--- src/rtl/hm01b0_pattern_gen.sv ---
// HM01B0-style camera transmitter: divided pixel clock plus hsync/vsync/pixdata
// framing with selectable test patterns, all in the system clock domain.
module hm01b0_pattern_gen #(
    parameter int H_ACTIVE = 320,
    parameter int V_ACTIVE = 240,
    parameter int H_BLANK  = 16,
    parameter int V_LEAD   = 4,
    parameter int V_BLANK  = 64,
    parameter int CLK_DIV  = 4
) (
    input  logic       clock,
    input  logic       nreset,
    input  logic       enable,
    input  logic [1:0] pattern_sel,
    output logic       pixclk,
    output logic [7:0] pixdata,
    output logic       hsync,
    output logic       vsync,
    output logic       frame_done
);
    localparam int CW     = (H_ACTIVE > 1) ? $clog2(H_ACTIVE) : 1;
    localparam int RW     = (V_ACTIVE > 1) ? $clog2(V_ACTIVE) : 1;
    localparam int DW     = (CLK_DIV > 1) ? $clog2(CLK_DIV) : 1;
    localparam int BMAX_A = (H_BLANK > V_LEAD) ? H_BLANK : V_LEAD;
    localparam int BMAX   = (BMAX_A > V_BLANK) ? BMAX_A : V_BLANK;
    localparam int BW     = $clog2(BMAX + 1);

    typedef enum logic [2:0] {
        S_IDLE,
        S_VLEAD,
        S_LINE,
        S_HBLANK,
        S_VBLANK
    } state_t;

    state_t        r_state;
    logic [DW-1:0] r_div;
    logic          r_pixclk;
    logic [CW-1:0] r_col;
    logic [RW-1:0] r_row;
    logic [BW-1:0] r_cnt;
    logic [7:0]    r_frame;
    logic [1:0]    r_sel;
    logic [7:0]    r_pixdata;
    logic          r_hsync;
    logic          r_vsync;
    logic          r_frame_done;

    logic          w_tick;
    logic [CW-1:0] w_col_inc;
    logic [RW-1:0] w_row_inc;

    function automatic logic [7:0] pattern(input logic [1:0]  sel,
                                           input logic [15:0] col,
                                           input logic [15:0] row,
                                           input logic [7:0]  frame);
        logic [7:0] v;
        case (sel)
            2'd0:    v = col[7:0];
            2'd1:    v = row[7:0];
            2'd2:    v = (col[3] ^ row[3]) ? 8'hFF : 8'h00;
            default: v = col[7:0] + row[7:0] + frame;
        endcase
        return v;
    endfunction

    // A tick is the edge on which pixclk falls, so everything launched here is
    // stable across the following rising edge where the receiver samples.
    assign w_tick    = r_pixclk && (r_div == DW'(CLK_DIV - 1));
    assign w_col_inc = r_col + CW'(1);
    assign w_row_inc = r_row + RW'(1);

    always_ff @(posedge clock or negedge nreset) begin
        if (!nreset) begin
            r_state      <= S_IDLE;
            r_div        <= '0;
            r_pixclk     <= 1'b0;
            r_col        <= '0;
            r_row        <= '0;
            r_cnt        <= '0;
            r_frame      <= '0;
            r_sel        <= '0;
            r_pixdata    <= '0;
            r_hsync      <= 1'b0;
            r_vsync      <= 1'b0;
            r_frame_done <= 1'b0;
        end else begin
            r_frame_done <= 1'b0;
            if (r_div == DW'(CLK_DIV - 1)) begin
                r_div    <= '0;
                r_pixclk <= ~r_pixclk;
            end else begin
                r_div <= r_div + DW'(1);
            end

            if (w_tick) begin
                case (r_state)
                    S_IDLE: begin
                        if (enable) begin
                            r_sel   <= pattern_sel;
                            r_row   <= '0;
                            r_cnt   <= '0;
                            r_vsync <= 1'b1;
                            r_state <= S_VLEAD;
                        end
                    end
                    S_VLEAD: begin
                        if (r_cnt == BW'(V_LEAD - 1)) begin
                            r_hsync   <= 1'b1;
                            r_col     <= '0;
                            r_pixdata <= pattern(r_sel, 16'd0, 16'(r_row), r_frame);
                            r_state   <= S_LINE;
                        end else begin
                            r_cnt <= r_cnt + BW'(1);
                        end
                    end
                    S_LINE: begin
                        if (r_col == CW'(H_ACTIVE - 1)) begin
                            r_hsync   <= 1'b0;
                            r_pixdata <= '0;
                            r_cnt     <= '0;
                            r_state   <= S_HBLANK;
                        end else begin
                            r_col     <= w_col_inc;
                            r_pixdata <= pattern(r_sel, 16'(w_col_inc), 16'(r_row), r_frame);
                        end
                    end
                    S_HBLANK: begin
                        if (r_cnt == BW'(H_BLANK - 1)) begin
                            r_cnt <= '0;
                            if (r_row == RW'(V_ACTIVE - 1)) begin
                                r_vsync      <= 1'b0;
                                r_frame_done <= 1'b1;
                                r_state      <= S_VBLANK;
                            end else begin
                                r_row     <= w_row_inc;
                                r_col     <= '0;
                                r_hsync   <= 1'b1;
                                r_pixdata <= pattern(r_sel, 16'd0, 16'(w_row_inc), r_frame);
                                r_state   <= S_LINE;
                            end
                        end else begin
                            r_cnt <= r_cnt + BW'(1);
                        end
                    end
                    S_VBLANK: begin
                        // The last blanking tick doubles as the IDLE check so back-to-back
                        // frames keep vsync low for exactly V_BLANK pixel periods.
                        if (r_cnt == BW'(V_BLANK - 1)) begin
                            r_frame <= r_frame + 8'd1;
                            r_cnt   <= '0;
                            if (enable) begin
                                r_sel   <= pattern_sel;
                                r_row   <= '0;
                                r_vsync <= 1'b1;
                                r_state <= S_VLEAD;
                            end else begin
                                r_state <= S_IDLE;
                            end
                        end else begin
                            r_cnt <= r_cnt + BW'(1);
                        end
                    end
                    default: r_state <= S_IDLE;
                endcase
            end
        end
    end

    assign pixclk     = r_pixclk;
    assign pixdata    = r_pixdata;
    assign hsync      = r_hsync;
    assign vsync      = r_vsync;
    assign frame_done = r_frame_done;

endmodule
--- config.mk ---
export PLATFORM = asap7
export DESIGN_NAME = hm01b0_pattern_gen
export DESIGN_NICKNAME = d
export VERILOG_FILES = /design/src/rtl/hm01b0_pattern_gen.sv
export SDC_FILE = /design/constraint.sdc
export NUM_CORES = 1
export LEC_CHECK = 0
export BUFFER_PORTS_ARGS = -buffer_cell BUFx2_ASAP7_75t_R
export CORE_ASPECT_RATIO = 1.25
export CORE_MARGIN = 2.5
export CORE_UTILIZATION = 47
export CORNER = TC
export DETAILED_ROUTE_END_ITERATION = 10
export HOLD_SLACK_MARGIN = 10.0
export PLACE_DENSITY = 0.62
export REMOVE_ABC_BUFFERS = 1
export SLEW_MARGIN = 20
export SYNTH_ARGS = -nofsm -noshare
export SYNTH_HDL_FRONTEND = slang
export SYNTH_SLANG_ARGS = --single-unit
--- constraint.sdc ---
# times in ps, capacitances in fF
create_clock -name clock -period 1147 [get_ports clock]
set_clock_uncertainty 10 [all_clocks]
set_input_delay 114.7 -clock clock [delete_from_list [all_inputs] [get_ports clock]]
set_output_delay 114.7 -clock clock [all_outputs]
set_load 2 [all_outputs]
--- asap7_excerpts/config.mk ---
# Some lines of asap7/config.mk
# A value set with ?= is a default, which the design's own settings replace.
export DONT_USE_CELLS          = *x1p*_ASAP7* *xp*_ASAP7*
export DONT_USE_CELLS          += SDF* ICG*
export IO_PLACER_H             ?= M4
export IO_PLACER_V             ?= M5
export PLACE_DENSITY ?= 0.60
export MIN_ROUTING_LAYER       ?= M2
export MIN_CLK_ROUTING_LAYER   ?= M4
export MAX_ROUTING_LAYER       ?= M7
--- asap7_excerpts/tech.lef ---
# Some lines of asap7/lef/asap7_tech_1x_201209.lef
LAYER M2
  TYPE ROUTING ;
  DIRECTION HORIZONTAL ;
  WIDTH 0.018 ;
  PITCH 0.045 0.036 ;
END M2
LAYER M3
  TYPE ROUTING ;
  DIRECTION VERTICAL ;
  PITCH 0.036 ;
  WIDTH 0.018 ;
END M3
LAYER M4
  TYPE ROUTING ;
  DIRECTION HORIZONTAL ;
  PITCH 0.048 ;
  WIDTH 0.024 ;
END M4
LAYER M5
  TYPE ROUTING ;
  DIRECTION VERTICAL ;
  PITCH 0.048 ;
  WIDTH 0.024 ;
END M5
LAYER M6
  TYPE ROUTING ;
  DIRECTION HORIZONTAL ;
  PITCH 0.064 ;
  WIDTH 0.032 ;
END M6
LAYER M7
  TYPE ROUTING ;
  DIRECTION VERTICAL ;
  PITCH 0.064 ;
  WIDTH 0.032 ;
  TYPE ROUTING ;
  DIRECTION VERTICAL ;
END M7
# Some lines of asap7/lef/asap7sc7p5t_28_R_1x_220121a.lef
SITE asap7sc7p5t
  CLASS CORE ;
  SIZE 0.054 BY 0.270 ;
END asap7sc7p5t
--- asap7_excerpts/setRC.tcl ---
# Some lines of asap7/setRC.tcl
# Resistance in kohm and capacitance in fF, per um of wire. Final timing uses extracted values instead.
set_layer_rc -layer M2 -resistance 4.62311E-02 -capacitance 1.84542E-01
set_layer_rc -layer M3 -resistance 3.63251E-02 -capacitance 1.53955E-01
set_layer_rc -layer M4 -resistance 2.03083E-02 -capacitance 1.89434E-01
set_layer_rc -layer M5 -resistance 1.93005E-02 -capacitance 1.71593E-01
set_layer_rc -layer M6 -resistance 1.18619E-02 -capacitance 1.76146E-01
set_layer_rc -layer M7 -resistance 1.25311E-02 -capacitance 1.47030E-01
set_wire_rc -signal -resistance 3.23151E-02 -capacitance 1.73323E-01
set_wire_rc -clock -resistance 5.13971E-02 -capacitance 1.44549E-01
--- asap7_excerpts/cells.lib ---
/* An excerpt, not the whole library; the values are those that the flow read. Cells: for some kinds
   of gate, the type with the most instances after synthesis of run 1. Some cells of the worst setup
   path after layout of run 1 are included. Some of that path's arcs have their delay table, in
   full. Of an arc's conditions, only those that set its delay on the path are kept. All files have
   the units and conditions of the first. Everything else is left out. */
/* asap7/lib/NLDM/asap7sc7p5t_AO_RVT_TT_nldm_211120.lib.gz */
library (asap7sc7p5t_AO_RVT_TT_nldm_211120) {
  delay_model : table_lookup;
  capacitive_load_unit (1,ff);
  leakage_power_unit : "1pW";
  time_unit : "1ps";
  voltage_unit : "1V";
  nom_temperature : 25;
  nom_voltage : 0.7;
  operating_conditions (PVT_0P7V_25C) {
    process : 1;
    temperature : 25;
    voltage : 0.7;
  }
  cell (AO21x1_ASAP7_75t_R) {
    area : 0.08748;
    leakage_power () {
      value : 121.333;
    }
    pin (Y) {
      direction : output;
      function : "(A1 * A2) + (B)";
    }
    pin (A1) {
      direction : input;
      capacitance : 0.556025;
    }
    pin (A2) {
      direction : input;
      capacitance : 0.57002;
    }
    pin (B) {
      direction : input;
      capacitance : 0.570737;
    }
  }
}
/* asap7/lib/NLDM/asap7sc7p5t_INVBUF_RVT_TT_nldm_220122.lib.gz */
library (asap7sc7p5t_INVBUF_RVT_TT_nldm_211120) {
  cell (INVx1_ASAP7_75t_R) {
    area : 0.04374;
    leakage_power () {
      value : 51.1588;
    }
    pin (Y) {
      direction : output;
      function : "!A";
    }
    pin (A) {
      direction : input;
      capacitance : 0.619928;
    }
  }
}
/* asap7/lib/NLDM/asap7sc7p5t_OA_RVT_TT_nldm_211120.lib.gz */
library (asap7sc7p5t_OA_RVT_TT_nldm_211120) {
  cell (OA21x2_ASAP7_75t_R) {
    area : 0.10206;
    leakage_power () {
      value : 177.822;
    }
    pin (Y) {
      direction : output;
      function : "(A1 * B) + (A2 * B)";
    }
    pin (A1) {
      direction : input;
      capacitance : 0.554684;
    }
    pin (A2) {
      direction : input;
      capacitance : 0.584891;
    }
    pin (B) {
      direction : input;
      capacitance : 0.572654;
    }
  }
}
/* asap7/lib/NLDM/asap7sc7p5t_SEQ_RVT_TT_nldm_220123.lib */
library (asap7sc7p5t_SEQ_RVT_TT_nldm_220123) {
  cell (DFFASRHQNx1_ASAP7_75t_R) {
    area : 0.37908;
    leakage_power () {
      value : 288.555;
    }
    pin (QN) {
      direction : output;
      function : "IQN";
    }
    pin (CLK) {
      direction : input;
      capacitance : 0.462899;
    }
    pin (D) {
      direction : input;
      capacitance : 0.561679;
    }
    pin (RESETN) {
      direction : input;
      capacitance : 0.73979;
    }
    pin (SETN) {
      direction : input;
      capacitance : 1.07945;
    }
    ff (IQN,IQNN) {
      clear : "!SETN";
      clocked_on : "CLK";
      next_state : "!D";
      preset : "!RESETN";
    }
  }
}
/* asap7/lib/NLDM/asap7sc7p5t_SIMPLE_RVT_TT_nldm_211120.lib.gz */
library (asap7sc7p5t_SIMPLE_RVT_TT_nldm_211120) {
  lu_table_template (delay_template_7x7_x1) {
    variable_1 : input_net_transition;
    variable_2 : total_output_net_capacitance;
  }
  cell (FAx1_ASAP7_75t_R) {
    area : 0.20412;
    pin (CON) {
      direction : output;
      function : "(!A * !B) + (!A * !CI) + (!B * !CI)";
      timing () {
        related_pin : "CI";
        timing_sense : negative_unate;
        timing_type : combinational;
        when : "(A * !B)";
        cell_fall (delay_template_7x7_x1) {
          index_1 ("5, 10, 20, 40, 80, 160, 320");
          index_2 ("0.72, 1.44, 2.88, 5.76, 11.52, 23.04, 46.08");
          values ( \
            "14.1164, 18.3907, 26.7797, 43.4338, 76.6163, 142.876, 275.386", \
            "15.781, 20.0678, 28.4641, 45.1133, 78.242, 144.532, 277.067", \
            "18.8853, 23.1991, 31.6901, 48.2413, 81.5051, 147.708, 280.161", \
            "24.4416, 29.6789, 38.1638, 54.9147, 88.1026, 154.165, 286.558", \
            "31.9266, 38.7484, 50.0536, 68.5818, 101.608, 168.002, 300.428", \
            "41.321, 50.6733, 65.5858, 90.7151, 128.481, 194.464, 326.891", \
            "53.2781, 65.7191, 86.0098, 119.375, 171.071, 249.173, 382.006" \
          );
        }
      }
    }
    pin (SN) {
      direction : output;
      function : "(A * B * !CI) + (A * !B * CI) + (!A * B * CI) + (!A * !B * !CI)";
    }
    pin (A) {
      direction : input;
      capacitance : 1.82696;
    }
    pin (B) {
      direction : input;
      capacitance : 1.99671;
    }
    pin (CI) {
      direction : input;
      capacitance : 1.49446;
    }
  }
  cell (OR3x1_ASAP7_75t_R) {
    area : 0.08748;
    pin (Y) {
      direction : output;
      function : "(A) + (B) + (C)";
      timing () {
        related_pin : "C";
        timing_sense : positive_unate;
        timing_type : combinational;
        cell_fall (delay_template_7x7_x1) {
          index_1 ("5, 10, 20, 40, 80, 160, 320");
          index_2 ("0.72, 1.44, 2.88, 5.76, 11.52, 23.04, 46.08");
          values ( \
            "27.9606, 31.5357, 37.4773, 47.77, 66.8839, 104.335, 178.991", \
            "29.074, 32.6708, 38.621, 48.8835, 68.0187, 105.477, 180.134", \
            "31.1625, 34.7543, 40.6799, 50.9759, 70.111, 107.56, 182.219", \
            "34.8504, 38.4776, 44.4442, 54.7112, 73.8859, 111.315, 185.969", \
            "40.131, 43.9123, 50.0861, 60.5315, 79.814, 117.305, 191.944", \
            "47.9471, 51.9898, 58.5046, 69.3361, 88.8213, 126.511, 201.259", \
            "60.1479, 64.6324, 71.6151, 82.9485, 102.859, 140.383, 215.225" \
          );
        }
      }
    }
    pin (A) {
      direction : input;
      capacitance : 0.591509;
    }
    pin (B) {
      direction : input;
      capacitance : 0.553062;
    }
    pin (C) {
      direction : input;
      capacitance : 0.553348;
    }
  }
  cell (XNOR2x2_ASAP7_75t_R) {
    area : 0.16038;
    leakage_power () {
      value : 236.537;
    }
    pin (Y) {
      direction : output;
      function : "(A * B) + (!A * !B)";
    }
    pin (A) {
      direction : input;
      capacitance : 0.972655;
    }
    pin (B) {
      direction : input;
      capacitance : 0.940348;
    }
  }
}
---- Yosys cells after proc, flatten, opt, wreduce, memory -nomap -nowiden ----
Cells that the tools add are included.
word-level totals
  output and inout port bits .............. 12
  register bits after elaboration ......... 51
  input port bits ......................... 5
  word-level logic and storage cells ...... 113
operators by class
  eq/ne operators ......................... 21
  add/sub/neg operators ................... 9
  reduce and logical (&&, ||, !) cells .... 16
  bitwise logic cells ..................... 2
  mux-type cells .......................... 53
operator list
  cell                   number
  $pmux W8 S3            5
  $mux W8                11
  $mux W9                4
  $mux W7                5
  $pmux W7 S5            1
  $add A8 B8 Y8          4
  $pmux W9 S3            1
  $reduce_and A5 Y1      4
  $mux W3                6
  $ne A2 B2 Y1 const B   9
  $reduce_and A6 Y1      3
  $add A8 B1 Y8 const B  2
  $pmux W3 S5            1
  $mux W1                13
  $add A9 B1 Y9 const B  1
  $eq A9 B9 Y1 const B   1
  $eq A8 B8 Y1 const B   1
  $add A7 B1 Y7 const B  1
  $eq A7 B2 Y1 const B   1
  $eq A7 B4 Y1 const B   1
  $eq A7 B6 Y1 const B   1
  $eq A3 B2 Y1 const B   2
  $mux W2                3
  $pmux W1 S3            2
  other kinds (15)       18

---- Depth between registers and ports, before layout ----
Gate-level depths: netlist of run 1.
  depth after elaboration ................. 6
  gate-level depth with buffers ........... 19
  gate-level depth less buffers ........... 17

---- Worst setup path before layout of run 1 ----
Ideal clock, no wire load.
  path type ............................... reg2reg
  start ................................... register r_row[0]
  end ..................................... register r_pixdata[7], in the netlist pixdata[7]
  period minus slack after synthesis ...... 551.6 ps
  arrival time ............................ 522.1 ps
  path slack .............................. 595.4 ps
  data required time ...................... 1117.6 ps
  setup time .............................. 19.4 ps
  path buffers ............................ 2
  cell stages (with the launch flop) ...... 20
  cells stage by stage .................... DFFASRHQNx1 > BUFx2 > OR2x2 > BUFx2 > MAJx2 > MAJx2 > INVx1 > FAx1 > INVx1 > FAx1 > INVx1 > FAx1 > FAx1 > XOR2x2 > OR3x1 > AO21x1 > AO21x1 > OAI21x1 > AO221x1 > OA31x2
between the ends
  word-level cells in the longest chain between the ends .. 6
  elaborated cells between the ends (all ways) .. 17
  classes of those cells .................. add/sub: 5; eq/ne: 2; mux: 9; reduce/logical: 1
ends and longest elaborated chain
  what                                             RTL line  text
  from (decl)                                      40        logic [RW-1:0] r_row;
  from (signal assigned)                           136       r_row <= w_row_inc;
  $add A8 B1 Y8                                    71        assign w_row_inc = r_row + RW'(1);
  $add A8 B8 Y8 / $mux W8 (equally long branches)  62, 61
  $pmux W8 S3                                      58        case (sel)
  $mux W8                                          131       if (r_row == RW'(V_ACTIVE - 1)) begin
  $mux W8                                          129       if (r_cnt == BW'(H_BLANK - 1)) begin
  $pmux W8 S3                                      97        case (r_state)
  to (signal assigned)                             111       r_pixdata <= pattern(r_sel, 16'd0, 16'(r_row), r_frame);
  to (signal assigned)                             125       r_pixdata <= pattern(r_sel, 16'(w_col_inc), 16'(r_row), r_frame);
  to (signal assigned)                             139       r_pixdata <= pattern(r_sel, 16'd0, 16'(w_row_inc), r_frame);
  to (decl)                                        44        logic [7:0] r_pixdata;
Parallel ways exist; a longest one is shown, timed or not. The select of a mux whose other input is x is not followed.
A chain may end at the register's enable or synchronous reset.

---- Worst setup path in the final report of run 1 ----
Ends and elaborated chain as after synthesis.

---- Cells and area after synthesis of run 1, for the excerpt's cell types ----
cells by type
  cell type         number  total area (µm²)
  INVx1             57      2.493
  DFFASRHQNx1       51      19.333
  AO21x1            45      3.937
  OA21x2            37      3.776
  XNOR2x2           31      4.972
  OR3x1             28      2.449
  FAx1              16      3.266
  other types (39)  239     26.900
  total             504     67.126

---- Cell delays on the worst setup path of the routed design of run 1 ----
Extracted parasitics: loads include the wires, and delays are computed at the effective capacitance, not at the whole load.
launch
  path type ............................... reg2reg
  launch clock arrival .................... 61.5 ps
arcs
  cell type    arc      transitions  wire delay to the input (ps)  slew at the input (ps)  fanout  output load (fF)  cell delay (ps)  arrival at the output (ps)
  DFFASRHQNx1  CLK->QN  rise->fall   0.0                           31.1                    15      11.93             111.0            172.5
  OR2x2        B->Y     fall->fall   2.0                           99.8                    2       2.57              47.3             221.8
  MAJx2        C->Y     fall->fall   0.2                           17.8                    1       1.01              29.9             251.8
  MAJx2        C->Y     fall->fall   0.1                           12.4                    1       0.69              27.6             279.5
  INVx1        A->Y     fall->rise   0.0                           12.4                    1       1.59              13.1             292.6
  FAx1         CI->CON  rise->fall   0.1                           17.5                    1       0.67              17.8             310.5
  INVx1        A->Y     fall->rise   0.0                           31.2                    1       1.61              19.0             329.6
  FAx1         CI->CON  rise->fall   0.2                           22.3                    1       0.67              19.2             348.9
  INVx1        A->Y     fall->rise   0.0                           30.4                    1       1.63              18.9             367.8
  FAx1         CI->CON  rise->fall   0.2                           22.2                    1       1.65              25.1             393.1
  FAx1         CI->CON  fall->rise   0.1                           40.1                    1       1.06              32.4             425.6
  XOR2x2       B->Y     rise->fall   0.1                           51.2                    2       1.79              35.2             460.9
  OR3x1        C->Y     fall->fall   0.1                           13.8                    1       0.66              29.6             490.6
  AO21x1       A2->Y    fall->fall   0.0                           12.6                    1       0.57              20.5             511.1
  AO21x1       A1->Y    fall->fall   0.0                           10.3                    1       1.32              23.8             534.9
  OAI21x1      B->Y     fall->rise   0.1                           14.4                    1       0.53              8.2              543.1
  AO221x1      C->Y     rise->rise   0.0                           31.1                    1       1.17              28.0             571.2
  OA31x2       A3->Y    rise->rise   0.1                           17.3                    1       0.61              26.3             597.7
at the end point
  arrival time ............................ 597.7 ps
  data required time ...................... 1182.4 ps
  path slack .............................. 584.7 ps

==> results.cfg, run 1 <==
[route]
drtIter0Drc = 156
wirelength_mm = 1.40
vias = 4708
top_layer = M5
viasPerCell = 7.25
wl_m3_um = 781
ant_nets = 0
dr.pass1.iters = 3
wl_m2_um = 528
wl_m4_um = 70
route.detailed.drc = 0
drt-wirelength-per-cell_um = 2.16

[synthesis]
syn_area_um2 = 67.1
synth.distinct_cells = 46
synth_comb_area_leader = compound AO/OA/AOI/OAI gates
syn_inst = 504
yosysWarnings = 1
synth_fa_ha_area_share_pct = 5.84
ys_async_sr_fraction_pct = 100
yosys_register_bits = 51
synth_xor_area_share_pct = 10.3
avgSynthCellArea_um2 = 0.133
synth_compound_area_share_pct = 26.7
synth-seq-area-share_pct = 28.8
synthFlopType = DFFASRHQNx1
synthSimpleGateAreaFrac_pct = 20.6

[layout]
antenna_cells = 0
nets = 573
areaGrowthSynthToFinish_pct = 7.15
layout.cells.non_filler = 649
fillers = 754
drive_above_1_share_pct = 31.8
finish.utilization_pct = 52.2

[critical_path]
cp.arrival_ps = 598
r2r_setup_slack_ps = 585
start_kind = register
rr_worst_depth = 17
rr_startpoint = r_row[0]$_DFFE_PN0P_
cp-end-kind = register
r2r-end = pixdata[7]$_DFFE_PN0P_
critPathKind = reg2reg
cp_max_fo = 15
required_ps = 1182

[place]
dpl.cell_count = 641
dp_hpwl_mm = 1.09
globalplace.congestion = 0.573
io_buffers = 16

[clock_tree]
cts_root_buffer = BUFx4
cts_made_buffers = 5
cts_setup_buffers = 0
cts_tree = built
ctsResizeCount = 0
h-tree-depth = 2
cts_hold_buf = 0
clk_latency_ps = 62
clkSinkCount = 51
clk_path_buf_depth = 2
path_clk_slew_ps = 33

[min_path]
hp-class = reg2reg
hold_depth = 1
hold_end = pixdata[0]$_DFFE_PN0P_
min-delay-start = pixdata[0]$_DFFE_PN0P_

[die]
dieArea_um2 = 288
rows = 48
ios = 17
die_w_um = 15.7
die_h_um = 18.4
initial_core_util_pct = 48.7
core_um2 = 138

[power]
finalPower_uw = 242
power.density_nw_per_um2 = 3370
p_leak_uw = 0.0547
irDropWorstVdd_mv = 1.61

[sta]
slew_headroom_pct = 40.9
tns_ps = 0
setup_viol = 0
rsz0062_at_grt = false
tightest_slew_ps = 189
hold_viol = 0
fin_crit_sh_pct = 49.0
fin_hold_ws_ps = 48.0
fmax_mhz = 1780
finalWorstPathRequiredPeriod_ps = 562
drv_slew = 0

[global_route]
grt_max_degree = 52
grt_pass1_vias = 4222
track_usage_pct = 5.81
grt.overflow.total = 0
grt_pass1_wl_mm = 2.20

[flow_run]
cap_viol_max_count = 0

[outcome]
status = completed
-- per-layer routing --
| metal | GRT usage (%) | vias up |
|---|---|---|
| M1 | - | 1771 |
| M4 | 0.870 | 17 |
| M6 | 0 | 0 |
| M7 | 0 | - |
| M5 | 1.24 | 0 |
| M2 | 12.6 | 2716 |
| M3 | 13.0 | 204 |
-- layout make-up --
cell class / count / area (µm²) / share of cell area [%]
clock buffers: 5 / 0.510 / 0.710
clock inverters: 3 / 0.539 / 0.750
inverters: 57 / 2.49 / 3.47
multi-input cells: 367 / 42.6 / 59.2
flip-flops and latches: 51 / 19.3 / 26.9
well taps: 96 / 2.80 / 3.89
tie cells: 51 / 2.23 / 3.10
repair buffers: 19 / 1.43 / 1.99
-- placed cells by master, fill, tap and decap left out, types with 4 or more instances in the layout --
cell type	synthesis	layout
OR2x2	14	14
OR3x1	28	28
AND2x2	19	19
OR4x1	8	8
OAI21x1	15	15
OA211x2	14	14
NAND2x1	22	22
OR5x1	5	5
FAx1	16	16
AOI21x1	8	8
BUFx4	0	5
AO22x1	6	6
AO21x1	45	45
NOR2x1	20	20
TIEHIx1	1	51
AND4x1	10	10
BUFx2	19	16
DFFASRHQNx1	51	51
NOR3x1	4	4
MAJx2	5	5
XOR2x2	12	12
OA21x2	37	37
INVx1	57	57
OAI22x1	5	5
AO221x1	6	6
XNOR2x2	31	31
AND3x1	11	11
OA222x2	4	4
-- report_power, final --
part	switching (µW)	internal, µW
logic	72.7	67.4
clock network	19.7	9.85
registers	19.1	53.4
-- synth_stat cells, types with 3 or more instances --
cell,n,area [µm²]
NAND2x1,22,1.92
AND4x1,10,1.02
OR4x1,8,0.816
AO21x1,45,3.94
OA31x2,3,0.656
OAI21x1,15,1.75
BUFx6f,5,0.729
OA21x2,37,3.78
OAI22x1,5,0.729
OR3x1,28,2.45
XNOR2x2,31,4.97
OR5x1,5,0.583
MAJx2,5,0.656
BUFx2,19,1.39
AO221x1,6,0.875
DFFASRHQNx1,51,19.3
NOR2x1,20,1.75
XOR2x2,12,1.92
AND3x1,11,0.962
NOR3x1,4,0.642
AND2x2,19,1.66
OA222x2,4,0.700
FAx1,16,3.27
OA211x2,14,1.63
OR2x2,14,1.22
AOI21x1,8,0.933
AO22x1,6,0.787
INVx1,57,2.49
-- critical path: stages (launching register included) --
cell and delay, ps:
DFFASRHQNx1 111, OR2x2 47, MAJx2 30, MAJx2 28, INVx1 13, FAx1 18
INVx1 19, FAx1 19, INVx1 19, FAx1 25, FAx1 32, XOR2x2 35
OR3x1 30, AO21x1 20, AO21x1 24, OAI21x1 8, AO221x1 28, OA31x2 26
-- flip-flops by register name (all words and copies together), names as in the netlist --
name        cells
pixdata         8
r_cnt           7
frame_done      1
r_row           8
r_sel           2
pixclk          1
r_frame         8
vsync           1
hsync           1
r_div           2
r_col           9
r_state         3
-- cell families after synthesis --
kind of cell / count (synthesis)
compound gates: 156
xor+xnor: 43
fa+ha+maj: 21
buf+inv: 85
flops: 51
other cells: 1
simple gates: 147
-- worst max-delay path by stage --
| stage | from | endpoint | cells after the start | slack, ps |
|---|---|---|---|---|
| 6_report | r_row[0]$_DFFE_PN0P_ | pixdata[7]$_DFFE_PN0P_ | 17 | 585 |
| 5_1_grt | r_row[0]$_DFFE_PN0P_ | pixdata[7]$_DFFE_PN0P_ | 17 | 561 |
| 4_1_cts | r_row[0]$_DFFE_PN0P_ | pixdata[7]$_DFFE_PN0P_ | 17 | 586 |
| 3_5_place_dp | r_row[3]$_DFFE_PN0P_ | pixdata[5]$_DFFE_PN0P_ | 12 | 590 |
| 3_3_place_gp | r_row[0]$_DFFE_PN0P_ | pixdata[7]$_DFFE_PN0P_ | 17 | 594 |
| 2_1_floorplan | r_row[0]$_DFFE_PN0P_ | pixdata[7]$_DFFE_PN0P_ | 17 | 613 |
-- through the flow --
| step | cell area, µm² | setup WS, ps |
|---|---|---|
| CTS | 71.9 | 586 |
| floorplan | 66.6 | 613 |
| global placement | 70.9 | 594 |
| finish | 71.9 | 585 |
| global route | 71.9 | 561 |
| detailed placement | 70.9 | 590 |
Note: power is estimated with default switching activity, not from simulation.
==> run 2, diff against run 1 <==
Settings changed: ABC_AREA set to 1.
Clock period 1147 ps to 560 ps, I/O delays scaled along.
==> results.cfg, run 2 <==
[global_route]
track_usage_pct = 5.63
m3_usage_pct = 12.4
grt_pass1_wl_mm = 2.14
grt_max_degree = 52
grt.overflow.total = 0
grt.m4_usage_pct = 1.01
grtUsagem2_pct = 12.4
gr-max-usage-layer = M2
grt_pass1_vias = 4168

[power]
p_leak_uw = 0.0582
power.density_nw_per_um2 = 6060
irDropWorstVdd_mv = 2.64

[clock_tree]
cts_made_buffers = 5
path_clk_slew_ps = 33
clk_latency_ps = 62
clkSinkCount = 51
clk_path_buf_depth = 2
cts_setup_buffers = 0
cts_tree = built
h-tree-depth = 2
cts_root_buffer = BUFx4

[route]
vias = 4469
ant_nets = 0
viasPerCell = 6.55
dr.pass1.iters = 4
route.detailed.drc = 0
drt-wirelength-per-cell_um = 1.95
wirelength_mm = 1.33
drtIter0Drc = 60

[sta]
tightest_slew_ps = 138
rsz0062_at_grt = false
fin_crit_sh_pct = 90.6
setup_viol = 0
finalWorstPathRequiredPeriod_ps = 507
tns_ps = 0
drv_slew = 0
hold_viol = 0
fmax_mhz = 1970
slew_headroom_pct = 56.9

[layout]
finish.utilization_pct = 53.6
antenna_cells = 0
areaGrowthSynthToFinish_pct = 10.2
nets = 606
largest_register_ffs = 9
final_cell_mix = 83 x INVx1, 51 x DFFASRHQNx1, 51 x TIEHIx1
largest-register = r_col
drive_above_1_share_pct = 27.0
final_common_cell = INVx1

[synthesis]
syn_inst = 515
synth_top_area_share_pct = 29.0
ys_async_sr_fraction_pct = 100
synth.distinct_cells = 46
yosysTopAreaCell = DFFASRHQNx1
yosysMostFrequentCell = INVx1
syn_area_um2 = 66.7
yosysWarnings = 1
yosys_register_bits = 51
avgSynthCellArea_um2 = 0.130
synth.area.top_cells = DFFASRHQNx1 29%, XOR2x2 7.2%, NAND2x1 5.5%, INVx1 5.4%, NOR2x1 5.4%
synthFlopType = DFFASRHQNx1
synth-seq-area-share_pct = 29.0
synth_commonest_cells = 83 x INVx1, 51 x DFFASRHQNx1, 42 x NAND2x1

[critical_path]
cp_max_fo = 5
cp-end-kind = register
start_kind = register
cp.arrival_ps = 541
critPathKind = reg2reg
required_ps = 594

[place]
io_buffers = 16
dp_hpwl_mm = 1.08
globalplace.congestion = 0.580

[die]
ios = 17
core_um2 = 137
die_w_um = 15.7
initial_core_util_pct = 48.7
dieArea_um2 = 287
die_h_um = 18.3
rows = 48

[min_path]
hp-class = in2async

[outcome]
status = completed

[flow_run]
cap_viol_max_count = 0
## run 2: cell type report
| class | count | area (µm²) |
|---|---|---|
| Clock buffer | 6 | 0.583 |
| Clock inverter | 2 | 0.204 |
| Fill cell | 753 | 63.6 |
| Inverter | 94 | 4.37 |
| Multi-Input combinational cell | 356 | 41.7 |
| Sequential cell | 51 | 19.3 |
| Tap cell | 96 | 2.80 |
| Tie cell | 51 | 2.23 |
| Timing Repair Buffer | 26 | 2.35 |
## run 2: report_power, final
group	internal, µW	switching (µW)	total, µW
registers	110	29.0	139
logic	104	145	249
clock network	20.4	37.8	58.2
## run 2: cells by family (layout without fill, tap and decap cells)
logic type	after synthesis	count (layout)	synth area share [%]
other	1	51	0.0655
DFF	51	51	29.0
AOI/OAI and AO/OA	135	135	22.8
adders and majority gates	18	18	5.29
and+or+nand+nor	167	167	25.6
xor gates and xnor gates	36	36	8.67
buffers and inverters	107	128	8.56
## run 2: worst paths after layout
kind,from,end,slack (ps),cells after the start
setup / recovery,r_col[0]$_DFFE_PN0P_,pixdata[7]$_DFFE_PN0P_,53,13
hold / removal,nreset,r_cnt[1]$_DFFE_PN0P_,15,3
setup reg to reg,r_col[0]$_DFFE_PN0P_,pixdata[7]$_DFFE_PN0P_,53,13
max in group asynchronous,nreset,pixdata[6]$_DFFE_PN0P_,496,3
min in group clock,pattern_sel[0],r_sel[0]$_DFFE_PN0P_,17,3
hold reg to reg,r_div[0]$_DFF_PN0_,r_div[0]$_DFF_PN0_,44,0
## run 2: layer usage
metal	vias to the layer above	wire length, µm
M1	1721	-
M5	0	21
M4	19	89
M6	0	0
M3	199	724
M7	-	0
M2	2530	492
## run 2: critical path, stage by stage (launching register included)
cell and delay, ps:
DFFASRHQNx1 83, NOR2x2 30, NAND3x2 27, XNOR2x2 47, FAx1 108, NAND2x1 31
AND2x2 27, AOI21x1 12, AO21x1 25, XOR2x2 29, AND2x2 22, OAI21x1 13
AOI21x1 12, AOI21x1 12
## run 2: repair_timing
action	4_1_cts	5_1_grt
hold buffers	3	2
setup endpoints to repair	0	0
gates resized for setup	0	0
hold endpoints to repair	3	8
## run 2: per-stage QoR
step	cell area, µm²	instances	setup WS [ps]	total power, µW	hold WS, ps
after CTS	72.8	678	56.1	448	16.9
after global routing	73.5	682	39.9	465	15.5
after detailed placement	71.8	667	57.9	389	43.3
final	73.5	682	52.6	446	15.3
after floorplan	67.6	552	82.9	345	24.8
after global placement	71.8	667	67.8	388	42.4
==> run 3, diff against run 2 <==
Settings changed: ABC_AREA 1 to 0.
==> results.cfg, run 3 (synthesized netlist as in run 1, its figures left out) <==
[critical_path]
crit_chain = OR3x1 -> NAND2x1 -> FAx1 -> FAx1 -> INVx1 -> OA22x2 -> AO221x1 -> OA211x2 -> XNOR2x2 -> AO221x1 -> OA31x2
path_buf_inv = 1
cp.arrival_ps = 571
rr_startpoint = r_col[1]$_DFFE_PN0P_
crit_start = r_col[1]$_DFFE_PN0P_
start_kind = register
cp_slowest_cell = FAx1
rr_worst_depth = 11
required_ps = 595
cp_max_fo = 7
path_delay_family = compound AO/OA/AOI/OAI gates
cpPeakStageDelay_ps = 95
critPathKind = reg2reg
cp.depth = 11
cp-end-kind = register

[min_path]
hp-class = in2async

[route]
drtIter0Drc = 141
vias = 4837
ant_nets = 0
drt-wirelength-per-cell_um = 2.13
viasPerCell = 7.23
dr.pass1.iters = 4
route.detailed.drc = 0
wirelength_mm = 1.42

[layout]
nets = 593
final_cell_mix = 57 x INVx1, 51 x DFFASRHQNx1, 51 x TIEHIx1
fillers = 760
drive_above_1_share_pct = 34.2
final_common_cell = INVx1
largest_register_ffs = 9
largest-register = r_col
antenna_cells = 0
final_area_um2 = 73.5
areaGrowthSynthToFinish_pct = 9.56

[sta]
drv_slew = 0
tightest_slew_ps = 139
fmax_mhz = 1860
fin_crit_sh_pct = 95.8
tns_ps = 0
hold_viol = 0
finalWorstPathRequiredPeriod_ps = 537
setup_viol = 0
rsz0062_at_grt = false
slew_headroom_pct = 56.6

[power]
power.density_nw_per_um2 = 6840
p_leak_uw = 0.0575
irDropWorstVdd_mv = 3.14
finalPower_uw = 503

[die]
rows = 48
ios = 17
initial_core_util_pct = 48.7
core_um2 = 138
die_w_um = 15.7
die_h_um = 18.4
dieArea_um2 = 288

[clock_tree]
cts_root_buffer = BUFx4
cts_made_buffers = 5
h-tree-depth = 2
ctsResizeCount = 0
cts_tree = built
clk_latency_ps = 61
clk_path_buf_depth = 2
path_clk_slew_ps = 32
clkSinkCount = 51

[global_route]
grt_max_degree = 38
grt_pass1_wl_mm = 2.28
grt.overflow.total = 0
track_usage_pct = 5.92
grt_pass1_vias = 4454

[place]
dpl_cell_area_um2 = 72.2
dp_hpwl_mm = 1.13
globalplace.congestion = 0.566
io_buffers = 16

[flow_run]
cap_viol_max_count = 0

[outcome]
status = completed
run 3: cell type report:
cell class	count	area [µm²]	share of cell area, %
clock buffers	5	0.510	0.694
clock inverters	3	0.481	0.654
inverters	57	2.49	3.39
multi-input cells	367	42.6	57.9
flip-flops and latches	51	19.3	26.3
well taps	96	2.80	3.81
tie cells	51	2.23	3.03
repair buffers	39	3.11	4.22
run 3: path summary, 6_finish.rpt:
path,slack (ps),to
min in group clock,19,r_sel[0]$_DFFE_PN0P_
min,16,hsync$_DFFE_PN0P_
max,23,pixdata[7]$_DFFE_PN0P_
min reg2reg,47,pixdata[0]$_DFFE_PN0P_
max reg2reg,23,pixdata[7]$_DFFE_PN0P_
max in group asynchronous,476,r_row[2]$_DFFE_PN0P_
run 3: stage by stage:
stage	setup slack [ps]	std cells	util [%]	hold slack, ps
global placement	41.0	656	52.4	47.9
global route	5.33	669	53.3	17.7
floorplan	25.9	526	-	24.8
detailed placement	30.9	656	52.4	48.7
CTS	25.1	669	53.3	17.1
finish	23.5	669	53.3	16.0
run 3: worst min-delay path: stages:
cell,delay [ps]
BUFx2,13
BUFx2,17
BUFx2,38
run 3: report_power, final:
part / switching (µW) / internal [µW] / leakage (µW) / total (µW)
sequential: 35.0 / 109 / 0.00803 / 144
clock: 38.7 / 19.3 / 0.000918 / 58.0
combinational: 154 / 146 / 0.0485 / 300
total: 228 / 275 / 0.0575 / 503
run 3: timing repair:
item / in CTS / in global routing
setup buffers: 0 / 0
endpoints found under the setup margin: 0 / 0
endpoints found under the hold margin: 17 / 0
hold buffers: 5 / 0
run 3: per-layer routing:
metal  part of all wire (%)  GRT usage (%)  routed length (µm)
M2                       37           12.7                 525
M3                       56           13.5                 791
M4                      5.4          0.693                  77
M5                      2.0           1.26                  29
M6                        0              0                   0
M7                        0              0                   0
